==> src/rtl/din_pkg.sv <==
// Shared types and constants for the serial DIN receive path.
package din_pkg;

  typedef enum logic [1:0] {
    IDLE  = 2'd0,
    SHIFT = 2'd1,
    DONE  = 2'd2
  } din_state_e;

  localparam int BYTE_BITS = 8;

  function automatic int cnt_width(input int word_bits);
    return (word_bits > 1) ? $clog2(word_bits) : 1;
  endfunction

endpackage

==> src/rtl/din_input_sync.sv <==
// Multi-stage flop synchroniser for a bundle of asynchronous single-bit inputs.
module din_input_sync #(
  parameter int WIDTH  = 3,
  parameter int STAGES = 2
) (
  input  logic             clk,
  input  logic             reset,
  input  logic [WIDTH-1:0] async_in,
  output logic [WIDTH-1:0] sync_out
);

  logic [WIDTH-1:0] stage_q [STAGES];
  logic [WIDTH-1:0] stage_d [STAGES];

  always_comb begin
    stage_d[0] = async_in;
    for (int i = 1; i < STAGES; i++) begin
      stage_d[i] = stage_q[i-1];
    end
  end

  always_ff @(posedge clk) begin
    for (int i = 0; i < STAGES; i++) begin
      if (reset) begin
        stage_q[i] <= '0;
      end else begin
        stage_q[i] <= stage_d[i];
      end
    end
  end

  assign sync_out = stage_q[STAGES-1];

endmodule

==> src/rtl/din_deserializer.sv <==
// Rebuilds SCLK/SYNC_n/DIN serial frames into parallel words on a valid/ready port.
module din_deserializer
  import din_pkg::*;
#(
  parameter int WORD_BITS   = 24,
  parameter bit LSB_FIRST   = 1'b1,
  parameter int SYNC_STAGES = 2
) (
  input  logic                 clk,
  input  logic                 reset,
  input  logic                 sclk_in,
  input  logic                 sync_n_in,
  input  logic                 din_in,
  output logic [WORD_BITS-1:0] word_data,
  output logic                 word_valid,
  input  logic                 word_ready,
  output logic                 frame_err,
  output logic                 overrun
);

  localparam int CNT_W   = cnt_width(WORD_BITS);
  localparam int N_BYTES = WORD_BITS / BYTE_BITS;
  localparam logic [CNT_W-1:0] LAST_BIT = CNT_W'(WORD_BITS - 1);

  logic [2:0] sync_bits;
  logic       sclk_s, sync_n_s, din_s;
  logic       sclk_rise;
  logic       load_attempt;

  din_state_e           state_q, state_d;
  logic                 sclk_prev_q, sclk_prev_d;
  logic                 armed_q, armed_d;
  logic [CNT_W-1:0]     bit_cnt_q, bit_cnt_d;
  logic [WORD_BITS-1:0] shift_q, shift_d;
  logic [WORD_BITS-1:0] word_data_q, word_data_d;
  logic                 word_valid_q, word_valid_d;
  logic                 frame_err_q, frame_err_d;
  logic                 overrun_q, overrun_d;

  din_input_sync #(
    .WIDTH (3),
    .STAGES(SYNC_STAGES)
  ) u_input_sync (
    .clk     (clk),
    .reset   (reset),
    .async_in({sclk_in, sync_n_in, din_in}),
    .sync_out(sync_bits)
  );

  assign {sclk_s, sync_n_s, din_s} = sync_bits;
  assign sclk_rise = sclk_s & ~sclk_prev_q;

  // The shift register fills in arrival order; with LSB-first bytes each byte lands bit-reversed.
  function automatic logic [WORD_BITS-1:0] order_bytes(input logic [WORD_BITS-1:0] raw);
    logic [WORD_BITS-1:0] res;
    res = raw;
    if (LSB_FIRST) begin
      for (int b = 0; b < N_BYTES; b++) begin
        for (int i = 0; i < BYTE_BITS; i++) begin
          res[b*BYTE_BITS+i] = raw[b*BYTE_BITS+BYTE_BITS-1-i];
        end
      end
    end
    return res;
  endfunction

  always_comb begin
    state_d      = state_q;
    sclk_prev_d  = sclk_s;
    armed_d      = armed_q | sync_n_s;
    bit_cnt_d    = bit_cnt_q;
    shift_d      = shift_q;
    word_data_d  = word_data_q;
    word_valid_d = word_valid_q;
    frame_err_d  = 1'b0;
    overrun_d    = 1'b0;
    load_attempt = 1'b0;

    // armed_q demands sync_n be seen high after reset, so a frame cut by reset is not resumed.
    case (state_q)
      IDLE: begin
        if (armed_q && !sync_n_s) begin
          bit_cnt_d = '0;
          state_d   = SHIFT;
        end
      end
      SHIFT: begin
        if (sync_n_s) begin
          frame_err_d = 1'b1;
          shift_d     = '0;
          state_d     = IDLE;
        end else if (sclk_rise) begin
          shift_d = {shift_q[WORD_BITS-2:0], din_s};
          if (bit_cnt_q == LAST_BIT) begin
            load_attempt = 1'b1;
            state_d      = DONE;
          end else begin
            bit_cnt_d = bit_cnt_q + CNT_W'(1);
          end
        end
      end
      DONE: begin
        if (sync_n_s) begin
          state_d = IDLE;
        end
      end
      default: state_d = IDLE;
    endcase

    if (load_attempt) begin
      if (!word_valid_q || word_ready) begin
        word_data_d  = order_bytes({shift_q[WORD_BITS-2:0], din_s});
        word_valid_d = 1'b1;
      end else begin
        overrun_d = 1'b1;
      end
    end else if (word_valid_q && word_ready) begin
      word_valid_d = 1'b0;
    end
  end

  always_ff @(posedge clk) begin
    if (reset) begin
      state_q      <= IDLE;
      sclk_prev_q  <= 1'b0;
      armed_q      <= 1'b0;
      bit_cnt_q    <= '0;
      shift_q      <= '0;
      word_data_q  <= '0;
      word_valid_q <= 1'b0;
      frame_err_q  <= 1'b0;
      overrun_q    <= 1'b0;
    end else begin
      state_q      <= state_d;
      sclk_prev_q  <= sclk_prev_d;
      armed_q      <= armed_d;
      bit_cnt_q    <= bit_cnt_d;
      shift_q      <= shift_d;
      word_data_q  <= word_data_d;
      word_valid_q <= word_valid_d;
      frame_err_q  <= frame_err_d;
      overrun_q    <= overrun_d;
    end
  end

  assign word_data  = word_data_q;
  assign word_valid = word_valid_q;
  assign frame_err  = frame_err_q;
  assign overrun    = overrun_q;

endmodule

==> config.mk <==
export PLATFORM = ihp-sg13g2
export DESIGN_NAME = din_deserializer
export DESIGN_NICKNAME = d
export VERILOG_FILES = /design/src/rtl/din_pkg.sv /design/src/rtl/din_input_sync.sv /design/src/rtl/din_deserializer.sv
export SDC_FILE = /design/constraint.sdc
export NUM_CORES = 1
export LEC_CHECK = 0
export ABC_AREA = 0
export BUFFER_PORTS_ARGS = -buffer_cell sg13g2_buf_2
export CAP_MARGIN = 30
export CORE_MARGIN = 20
export CORE_UTILIZATION = 40
export CTS_CLUSTER_SIZE = 7
export DETAILED_ROUTE_END_ITERATION = 16
export HOLD_SLACK_MARGIN = 0.03
export PLACE_DENSITY = 0.66
export SETUP_SLACK_MARGIN = 0.5
export SLEW_MARGIN = 20
export SYNTH_ARGS = -nofsm -noshare
export SYNTH_HDL_FRONTEND = slang
export SYNTH_SLANG_ARGS = --single-unit
==> constraint.sdc <==
create_clock -name clk -period 1.5 [get_ports clk]
set_input_delay 0.15 -clock clk [delete_from_list [all_inputs] [get_ports clk]]
set_output_delay 0.15 -clock clk [all_outputs]
set_load 0.01 [all_outputs]
# Word level (Yosys, flattened, before mapping)
# Memory sizes are Yosys's and may differ from the RTL's.
# Index checks and enable logic that the tools add are counted.
word_totals:
  inputBits: 6
  memories: 1
  ram_bits: 6
  regBits: 59
  elab_cells: 72
  output_inout_bits: 27
op_classes:
  muxes: 27
  reduce_logical: 16
  eq_ne: 11
  bitwise: 7
  addsub: 1
memory_table:
  columns: ["memory", "depth", "width", "rd", "rd_ports_with_merged_regs", "write_ports", "line", "source"]
  rows:
  - ["u_input_sync.stage_q", 2, 3, 2, 0, 2, "din_input_sync.sv:12", "logic [WIDTH-1:0] stage_q [STAGES];"]
op_table:
  columns: ["operator", "n"]
  rows:
  - ["23-bit two-way mux", 2]
  - ["5-bit two-way mux", 4]
  - ["1-bit two-way mux", 12]
  - ["2-bit two-way mux", 5]
  - ["2-bit != test (second input constant)", 5]
  - ["5-bit one-hot mux with 2 select lines", 1]
  - ["3-bit two-way mux", 2]
  - ["3-bit != test (second input constant)", 2]
  - ["2-bit one-hot mux with 3 select lines", 1]
  - ["2-bit AND reduction", 3]
  - ["2-bit nonzero test", 3]
  - ["5-bit by 1-bit adder with 5-bit output (second input constant)", 1]
  - ["5-bit == test (second input constant)", 1]
  - ["5-bit AND reduction", 1]
  - ["4-bit AND reduction", 1]
  - ["2-bit OR reduction", 2]
  - ["1-bit inverter", 3]
  - ["1-bit bitwise OR", 3]
  - ["2-bit by 1-bit == test with 1-bit output (second input constant)", 1]
  - ["2-bit == test (second input constant)", 1]
  - ["1-bit logical AND", 2]
  - ["1-bit zero test", 2]
  - ["2-bit zero test", 1]
  - ["2-bit by 1-bit != test with 1-bit output (second input constant)", 1]
  - ["other kinds (2)", 2]

# Logic depth before layout (Yosys ltp)
# Gate-level depths: netlist of run 1.
logic_depth:
  ltp_word: 7
  mapped_depth: 7
  mapped_depth_nobuf: 5

# Modules after synthesis
# From an unflattened synthesis of run 1, not the netlist that was laid out.
unflattened:
  hier_cells: 265
  hier_area_um2: 5231.7
modules_own_cells:
  columns: ["mod", "n_inst", "area_each_um2", "cells_per_inst", "seq_area_each_um2"]
  rows:
  - ["din_deserializer", 1, 4876.1, 252, 2890.3]
  - ["din_input_sync", 1, 355.6, 13, 293.9]

# Least setup slack after synthesis of run 1
# No wires, ideal clock.
synth_timing:
  path_type: "reg-to-reg"
  start: "reg bit_cnt_q[4]"
  end: "reg word_data_q[0] (netlist: word_data[0])"
  arrival_time_ns: 0.936
  synth_period_minus_slack_ns: 1.063
  path_slack_ns: 0.437
  n_path_buf: 2
  setup_ns: 0.127
  path_stages_with_launch: 8
  required_time_ns: 1.373
  path_cell_list: "dfrbpq_1 nor2b_1 and4_2 and3_1 buf_8 buf_16 nand2_2 a21oi_2"
synth_via:
  elab_chain_cells: 6
synth_lines:
  columns: ["item", "line", "source"]
  rows:
  - ["start, declared", "din_deserializer.sv:33", "logic [CNT_W-1:0] bit_cnt_q, bit_cnt_d;"]
  - ["start signal, assigned", "din_deserializer.sv:137", "bit_cnt_q <= bit_cnt_d;"]
  - ["5-bit == test", "din_deserializer.sv:94", "if (bit_cnt_q == LAST_BIT) begin"]
  - ["1-bit two-way mux", "din_deserializer.sv:94", null]
  - ["1-bit two-way mux", "din_deserializer.sv:92", "end else if (sclk_rise) begin"]
  - ["1-bit two-way mux", "din_deserializer.sv:88", "if (sync_n_s) begin"]
  - ["1-bit two-way mux", "din_deserializer.sv:80", "case (state_q)"]
  - ["2-bit AND reduction (no line)", null, null]
  - ["end signal, assigned", "din_deserializer.sv:139", "word_data_q <= word_data_d;"]
  - ["end, declared", "din_deserializer.sv:35", "logic [WORD_BITS-1:0] word_data_q, word_data_d;"]
# Every way passes these cells.
# A chain may end at the register's enable or synchronous reset.

# Worst setup path in the final report of run 1
layout_timing:
  start: "reg bit_cnt_q[0]"
  end: "reg word_data_q[20] (netlist: word_data[20])"
# Same word-level chain as after synthesis.

==> impl_metrics.json, run 1 <==
{
  "row_count": 29,
  "wl_metal4_um": 187,
  "gp_congestion": 0.4975,
  "die_area_mm2": 0.02356,
  "dp.final_hpwl_um": 5783,
  "grt_max_degree": 17,
  "hold_path_startpoint": "word_ready",
  "drt-total-wl_um": 8623,
  "finalNonFillerCells": 418,
  "crit_buf_inv": 1,
  "wire_per_inst_um": 20.63,
  "drive_above_1_share": 0.3230,
  "synth_area_leaders": "dfrbpq_1 (62%), a21oi_2 (5.6%), a22oi_1 (5.1%), nand2_1 (4.5%), nand2_2 (4.2%)",
  "setup.worst_path.start": "bit_cnt_q[0]",
  "yosysTopAreaCell": "dfrbpq_1",
  "antenna_found_initial": 0,
  "insertion_delay_ps": 330,
  "drt_iter0_drc": 167,
  "start_util": 0.4148,
  "via_count": 2188,
  "tightest_slew_ps": 307.2,
  "period_minus_slack_ps": 1089,
  "postSynthCellCount": 260,
  "synth.avg_cell_area_um2": 19.81,
  "ant_nets": 0,
  "diodes": 0,
  "rsz0062_at_grt": "true",
  "io_buffers": 32,
  "synth_area_mm2": 0.005151,
  "grt_usage": 0.05091,
  "clkSinkCount": 65,
  "drv_fanout": 1,
  "wl_metal2_um": 4749,
  "maxCapViolCount": 0,
  "tap_cells": 0,
  "synth_seq_cells": 65,
  "cts-root-buf": "buf_4",
  "clk_pin_slew_ps": 30,
  "skew_ps": 2.590,
  "p_leak_uw": 0.3855,
  "h-tree-depth": 4,
  "ir_worst_vdd_mv": 7.531,
  "cp_cell_sequence": "and4_2 > and3_2 > buf_8 > nand2_2 > a21oi_2",
  "slew_viol_final": 0,
  "crit_arrival_ps": 1300,
  "dr.pass1.iters": 4,
  "power.density_mw_per_mm2": 551.8,
  "setup_violations": 0,
  "numCtsBuffers": 17,
  "fmax_mhz": 918.1,
  "top_layer": "Metal4",
  "r2r_cells": 5,
  "slowest_delay_ps": 260,
  "clockBufferDepth": 2,
  "synth_cell_type_count": 26,
  "violations": "fanout limit",
  "status": "finished, violations left",
  "r2r_slack_ps": 410,
  "wl_metal3_um": 3686,
  "worstPathMaxFanout": 7,
  "cts_tree": "done",
  "grt_first_pass_wirelength_um": 13410,
  "yosysWarnings": 1,
  "grt.overflow.total": 0,
  "drc": 0,
  "ys_seq_area_frac": 0.6183,
  "die_y_um": 153.5,
  "crit_family": "simple AND/OR/NAND/NOR gates",
  "crit_path_end": "word_data[20]",
  "cp_slowest_cell": "dfrbpq_1",
  "hp-class": "in2reg",
  "hold_viol": 0,
  "timing.rr.start": "bit_cnt_q[0]",
  "required_ps": 1710,
  "grt_pass1_vias": 2270,
  "cp-end-kind": "flop",
  "fillers": 683,
  "relSlewSlack": 0.8775,
  "ios": 33,
  "path_depth": 5,
  "core_area_mm2": 0.01242,
  "critPathKind": "reg2reg",
  "r2r-end": "word_data[20]",
  "yosysMostFrequentCell": "dfrbpq_1",
  "post-route-period-util": 0.7261,
  "num-nets-final": 411,
  "synthDominantCellAreaShare": 0.6183,
  "yosys-top-cells-count": "dfrbpq_1 (65), nand2_1 (32), nor2_1 (26)",
  "area_growth_syn_to_layout_pct": 33.67,
  "viasPerCell": 5.234,
  "fp.dieW_um": 153.5,
  "worst_setup_path_start_kind": "flop",
  "placed_cells": 364,
  "synth_ff_type": "dfrbpq_1",
  "finalSetupTns_ps": 0
}
## cells by family (layout without fill, tap and decap cells)
logic type | Yosys count | after routing | share of synthesized area
other | 1 | 65 | 0.001409
DFF | 65 | 65 | 0.6183
AOI/OAI and AO/OA | 62 | 62 | 0.1386
buffers and inverters | 23 | 117 | 0.05531
and+or+nand+nor | 109 | 109 | 0.1864
## where the power goes
group	switching, uW	internal [uW]
clock	514	833
sequential	6.75	2360
combinational	56.2	31.5
## timing repair
action / CTS / global route
pin swaps: 8 / 10
hold endpoints to repair: 6 / 0
setup endpoints to repair: 55 / 55
hold buffers: 4 / 0
cloned: 0 / 0
setup buffers: 13 / 5
resized for setup: 30 / 27
## tightest hold or removal path, delay by kind of cell
| family | cells | cell delay (ps) |
|---|---|---|
| buf+inv | 1 | 50 |
| simple gates | 2 | 190 |
## registers in the layout, summed over array words and instances, names as in the netlist
register              cells
bit_cnt_q                 5
frame_err                 1
armed_q                   1
state_q                   2
u_input_sync.stage_q      6
sclk_prev_q               1
shift_q                  23
word_valid                1
overrun                   1
word_data                24
## cell usage in the layout, fill, tap and decap left out, drive strengths merged
cell / netlist / layout
inv: 4 / 19
dfrbpq: 65 / 65
nor2: 26 / 26
nand4: 1 / 1
a21oi: 33 / 33
a22oi: 24 / 24
nor2b: 10 / 10
dlygate4sd3: 0 / 4
nand2b: 2 / 2
o21ai: 5 / 5
nor4: 4 / 4
nand2: 52 / 52
tiehi: 1 / 65
and3: 1 / 1
nor3: 7 / 7
nand3: 4 / 4
and4: 1 / 1
buf: 19 / 94
nand3b: 1 / 1
## final cells by class
cell class              instances  area [um^2]  area share
clock buffers                  17        391.9     0.05692
clock inverters                15        81.65     0.01186
inverters                       4        21.77    0.003162
multi-input cells             171         1784      0.2590
flip-flops and latches         65         3190      0.4632
tie cells                      65        471.7     0.06851
repair buffers                 81        945.3      0.1373
## routing by layer
metal | up-vias | GRT usage
Metal3 | 28 | 0.07814
Metal4 | 0 | 0
Metal5 | - | 0
Metal2 | 974 | 0.1320
Metal1 | 1186 | -
## worst min path at each step
stage	slack [ps]	cells after the start	endpoint
2_1_floorplan	240	1	u_input_sync.stage_q[0][0]
3_3_place_gp	250	1	u_input_sync.stage_q[1][0]
5_1_grt	80	3	overrun
4_1_cts	50	3	overrun
3_5_place_dp	250	1	u_input_sync.stage_q[1][0]
6_report	80	3	overrun
## metrics by stage
stage | cell area [um^2] | setup WS [ps] | util | power, uW | hold slack (ps)
floorplan | 5621 | 484.1 | - | 2437 | 240.1
global placement | 5855 | 266.5 | 0.4715 | 2453 | 249.1
detailed placement | 5855 | 218.2 | 0.4715 | 2454 | 248.9
CTS | 6679 | 395.7 | 0.5378 | 3814 | 51.64
global route | 6886 | 347.4 | 0.5545 | 3914 | 75.48
finish | 6886 | 410.8 | 0.5545 | 3800 | 84.38
Note: power is estimated with default switching activity, not from simulation.
==> run 2: changes to the inputs <==
==> constraint.sdc (replaced) <==
create_clock -name clk -period 1.1 [get_ports clk]
set_input_delay 0.11 -clock clk [delete_from_list [all_inputs] [get_ports clk]]
set_output_delay 0.11 -clock clk [all_outputs]
set_load 0.01 [all_outputs]
==> impl_metrics.json, run 2 (synthesis results as in run 1) <==
{
  "post-route-period-util": 1.014,
  "tightest_slew_ps": 247.3,
  "timing.rr.start": "bit_cnt_q[4]",
  "slowest_delay_ps": 200,
  "core_area_mm2": 0.01242,
  "hold-path-endpoint": "overrun",
  "fmax_mhz": 896.8,
  "multi_input_area_mm2": 0.001831,
  "cts-root-buf": "buf_4",
  "placed_area_mm2": 0.006042,
  "p_clk_frac": 0.352,
  "ctsHoldBuffers": 4,
  "ios": 33,
  "p_sw_uw": 775.7,
  "tap_cells": 0,
  "ir_worst_vdd_mv": 8.816,
  "final_core_util": 0.6004,
  "r2r_cells": 8,
  "worstPathMaxFanout": 8,
  "finalPower_uw": 5174,
  "drt_iter0_drc": 149,
  "worst_slack_ps": -15.06,
  "required_ps": 1310,
  "h-tree-depth": 4,
  "cp_cell_sequence": "nor2b_2 > and4_2 > nand3_1 > buf_4 > buf_16 > buf_16 > nand2_2 > a21oi_2",
  "die_area_mm2": 0.02356,
  "drt-total-wl_um": 9075,
  "setup_violations": 1,
  "io_buffers": 32,
  "critPathKind": "reg2reg",
  "status": "finished, violations left",
  "path_common_cell": "buf_16",
  "fp.dieW_um": 153.5,
  "area_growth_syn_to_layout_pct": 44.73,
  "crit_buf_inv": 3,
  "crit_family": "simple AND/OR/NAND/NOR gates",
  "crit_arrival_ps": 1320,
  "final_common_cell": "tiehi",
  "p_leak_uw": 0.3648,
  "p_int_uw": 4398,
  "swShare": 0.1499,
  "grt_pass1_vias": 2338,
  "skew_ps": 6.682,
  "rsz0062_at_grt": "true",
  "pwr-share-comb": 0.025,
  "largest_reg_flops": 24,
  "drc": 0,
  "clk_pin_slew_ps": 30,
  "antenna_found_initial": 0,
  "gp_congestion": 0.4917,
  "placed_cells": 374,
  "hp-class": "in2reg",
  "dr.pass1.iters": 4,
  "numCtsBuffers": 17,
  "cp_slowest_cell": "and4_2",
  "cp-end-kind": "flop",
  "drive_above_1_share": 0.3608,
  "num-nets-final": 442,
  "period_minus_slack_ps": 1115,
  "maxCapViolCount": 0,
  "power.density_mw_per_mm2": 694.0,
  "mostFrequentLayoutCells": "tiehi (65), dfrbpq_1 (54), buf_1 (50)",
  "ant_nets": 0,
  "relSlewSlack": 0.9014,
  "slew_viol_final": 0,
  "grt_max_degree": 17,
  "wire_per_inst_um": 20.21,
  "grt_first_pass_wirelength_um": 14080,
  "grt_usage": 0.05339,
  "ff_latch_area_mm2": 0.003204,
  "die_y_um": 153.5,
  "postLayoutCellArea_mm2": 0.007455,
  "p_seq_frac": 0.623,
  "dp.final_hpwl_um": 6193,
  "finalSetupTns_ps": -15.06,
  "start_util": 0.4148,
  "via_count": 2283,
  "worst_setup_path_start_kind": "flop",
  "violations": "fanout limit, setup timing",
  "drv_fanout": 1,
  "diodes": 0,
  "finalNonFillerCells": 449,
  "hold_viol": 0,
  "cts_tree": "done",
  "clkSinkCount": 65,
  "row_count": 29,
  "r2r-end": "word_data[9]",
  "r2r_slack_ps": -20,
  "viasPerCell": 5.085,
  "insertion_delay_ps": 330,
  "fillers": 645,
  "hold_path_startpoint": "word_ready",
  "clockBufferDepth": 2,
  "worstHoldPathCells": 3,
  "grt.overflow.total": 0
}
## run 2: cell types whose count changed in the layout (fill, tap and decap cells not counted), sizes merged
cell / previous run / this run
buf: 94 / 125
## run 2: layer usage
layer	GRT usage	vias up	wire, um
Metal1	-	1249	-
Metal4	0	0	283
Metal3	0.08095	45	3693
Metal5	0	-	0
Metal2	0.1398	989	5097
## run 2: worst min-delay path, stage by stage
cell and delay, ps:
buf_2 50, nand2b_1 120, nor3_2 60
## run 2: worst max path at each step
stage | startpoint | endpoint | slack (ps) | depth (start not counted)
finish | bit_cnt_q[4] | word_data[9] | -20 | 8
global route | state_q[1] | bit_cnt_q[4] | -50 | 6
CTS | state_q[1] | word_data[10] | -10 | 7
detailed placement | state_q[0] | word_data[18] | -30 | 6
global placement | bit_cnt_q[4] | word_data[11] | 3 | 7
floorplan | state_q[1] | word_data[0] | 80 | 7
## run 2: stage by stage
stage / hold WS, ps / setup WS, ps
detailed placement: 254.6 / -32.50
CTS: 12.67 / -9.512
global placement: 247.6 / 3.223
floorplan: 200.1 / 84.64
finish: 38.34 / -15.06
global route: 12.08 / -53.09
## run 2: power by group through the flow
stage / logic [uW] / registers, uW / clock network [uW]
4_1_cts: 116 / 3220 / 1880
6_report: 127 / 3220 / 1820
5_1_grt: 143 / 3220 / 1970
3_5_place_dp: 98.8 / 3250 / 0
2_1_floorplan: 70.3 / 3250 / 0
3_3_place_gp: 96.8 / 3250 / 0
## run 2: timing repair
action / in CTS / in global routing
setup buffers: 25 / 14
endpoints found under the setup margin: 84 / 85
hold endpoints to repair: 7 / 2
pin swaps: 17 / 23
gates resized for setup: 55 / 26
## run 2: layout make-up
type	instances	share of cell area
Timing Repair Buffer	112	0.1949
Clock buffer	17	0.05257
Inverter	4	0.002920
Tie cell	65	0.06328
Multi-Input combinational cell	171	0.2456
Sequential cell	65	0.4298
Clock inverter	15	0.01095
==> run 3: changes to the inputs <==
--- a/config.mk
+++ b/config.mk
@@ -13,7 +13,7 @@
 export CTS_CLUSTER_SIZE = 7
 export DETAILED_ROUTE_END_ITERATION = 16
 export HOLD_SLACK_MARGIN = 0.03
-export PLACE_DENSITY = 0.66
+export PLACE_DENSITY_LB_ADDON = 0.1
 export SETUP_SLACK_MARGIN = 0.5
 export SLEW_MARGIN = 20
 export SYNTH_ARGS = -nofsm -noshare
==> constraint.sdc (replaced) <==
create_clock -name clk -period 1.1 [get_ports clk]
set_input_delay 0.11 -clock clk [delete_from_list [all_inputs] [get_ports clk]]
set_output_delay 0.11 -clock clk [all_outputs]
set_load 0.05 [all_outputs]
==> impl_metrics.json, run 3 (synthesis results as in run 1) <==
{
  "ff_latch_area_mm2": 0.003239,
  "crit_arrival_ps": 1260,
  "drc": 0,
  "diodes": 0,
  "tap_cells": 0,
  "clkSinkCount": 65,
  "finalSetupTns_ps": 0,
  "slew_viol_final": 0,
  "rsz0062_at_grt": "true",
  "grt_usage": 0.05428,
  "die_area_mm2": 0.02356,
  "cp-end-kind": "flop",
  "via_count": 2174,
  "worst_slack_ps": 44.64,
  "dr.pass1.iters": 3,
  "required_ps": 1300,
  "io_buffers": 32,
  "setup.worst_path.start": "bit_cnt_q[4]",
  "dp.final_hpwl_um": 6015,
  "violations": "fanout limit",
  "post-route-period-util": 0.9594,
  "drv_fanout": 1,
  "p_seq_frac": 0.623,
  "drt_iter0_drc": 145,
  "area_growth_syn_to_layout_pct": 47.45,
  "clockBufferDepth": 2,
  "start_util": 0.4148,
  "cts_tree": "done",
  "worst_setup_path_start_kind": "flop",
  "ctsHoldBuffers": 5,
  "fp.dieW_um": 153.5,
  "final_core_util": 0.6116,
  "r2r_slack_ps": 40,
  "antenna_found_initial": 0,
  "h-tree-depth": 4,
  "tightest_slew_ps": 236.9,
  "drive_above_1_share": 0.3910,
  "skew_ps": 3.350,
  "largest_reg_flops": 24,
  "fillers": 650,
  "cp_slowest_cell": "dfrbpq_2",
  "row_count": 29,
  "die_y_um": 153.5,
  "placed_area_mm2": 0.006038,
  "p_sw_uw": 774.2,
  "p_clk_frac": 0.352,
  "hold_path_startpoint": "word_ready",
  "numCtsBuffers": 17,
  "multi_input_area_mm2": 0.001802,
  "period_minus_slack_ps": 1055,
  "pwr-share-comb": 0.024,
  "hold_viol": 0,
  "final_common_cell": "tiehi",
  "maxCapViolCount": 0,
  "status": "finished, violations left",
  "dp_slack_ps": 21.88,
  "hp-class": "in2reg",
  "cp_cell_sequence": "nor2b_2 > and4_2 > and3_1 > buf_8 > buf_8 > nand2_1 > a21oi_1",
  "clk_pin_slew_ps": 30,
  "swShare": 0.1495,
  "viasPerCell": 4.885,
  "p_leak_uw": 0.3594,
  "postLayoutCellArea_mm2": 0.007595,
  "setup_violations": 0,
  "grt_pass1_vias": 2312,
  "timing.rr.start": "bit_cnt_q[4]",
  "slowest_delay_ps": 190,
  "path_common_cell": "buf_8",
  "drt-total-wl_um": 8934,
  "ant_nets": 0,
  "core_area_mm2": 0.01242,
  "ios": 33,
  "finalPower_uw": 5177,
  "insertion_delay_ps": 330,
  "ir_worst_vdd_mv": 14.91,
  "mostFrequentLayoutCells": "tiehi (65), buf_8 (52), buf_1 (48)",
  "fmax_mhz": 947.5,
  "grt_max_degree": 17,
  "wire_per_inst_um": 20.08,
  "worstPathMaxFanout": 6,
  "grt_first_pass_wirelength_um": 14180,
  "crit_family": "simple AND/OR/NAND/NOR gates",
  "num-nets-final": 438,
  "crit_buf_inv": 2,
  "cts-root-buf": "buf_4",
  "power.density_mw_per_mm2": 681.7,
  "gp_congestion": 0.4821,
  "relSlewSlack": 0.9055,
  "p_int_uw": 4403,
  "critPathKind": "reg2reg",
  "grt.overflow.total": 0
}
==> run 3: cell count changes in the layout (fill, tap and decap cells not counted), moves of 19 or more <==
cell	previous run	this run
buf_8	31	52
buf_2	31	11
dfrbpq_2	11	30
dfrbpq_1	54	35
==> run 3: worst paths after layout <==
path	endpoint	cells after the start
max reg2reg	word_data[2]	7
max	word_data[2]	7
min reg2reg	u_input_sync.stage_q[1][1]	1
min	overrun	3
==> run 3: final cells by class <==
type | instances | area share
tie cells | 65 | 0.06211
multi-input cells | 171 | 0.2372
repair buffers | 108 | 0.2090
clock inverters | 15 | 0.01075
clock buffers | 17 | 0.05160
flip-flops and latches | 65 | 0.4264
inverters | 4 | 0.002867
==> run 3: per-stage QoR <==
| step | instances | hold slack, ps |
|---|---|---|
| 3_5_place_dp | 373 | 250.1 |
| 6_report | 445 | 33.68 |
| 5_1_grt | 445 | 22.11 |
| 4_1_cts | 435 | 10.35 |
| 3_3_place_gp | 373 | 249.0 |
| 2_1_floorplan | 324 | 200.1 |
==> run 3: power groups by stage <==
stage / clock, uW / combinational (uW) / sequential (uW)
final: 1820 / 126 / 3230
after global routing: 1990 / 141 / 3230
after CTS: 1880 / 118 / 3230
after detailed placement: 0 / 103 / 3250
after global placement: 0 / 102 / 3250
after floorplan: 0 / 70.3 / 3250
==> run 3: metal layers <==
| layer | vias up | GRT usage | routed length (um) |
|---|---|---|---|
| Metal5 | - | 0 | 0 |
| Metal3 | 19 | 0.08227 | 3599 |
| Metal2 | 919 | 0.1421 | 5237 |
| Metal4 | 0 | 0 | 97 |
| Metal1 | 1236 | - | - |
==> run 3: worst min-delay path, cell delays in order <==
cell and delay (ps):
buf_2 50, nand2b_1 110, nor3_1 60
==> run 3: what timing repair did <==
action	in CTS	in global routing
setup buffers	25	10
hold endpoints to repair	7	1
endpoints found under the setup margin	84	84
gates resized for setup	93	37
cloned	0	0
pin swaps	4	16
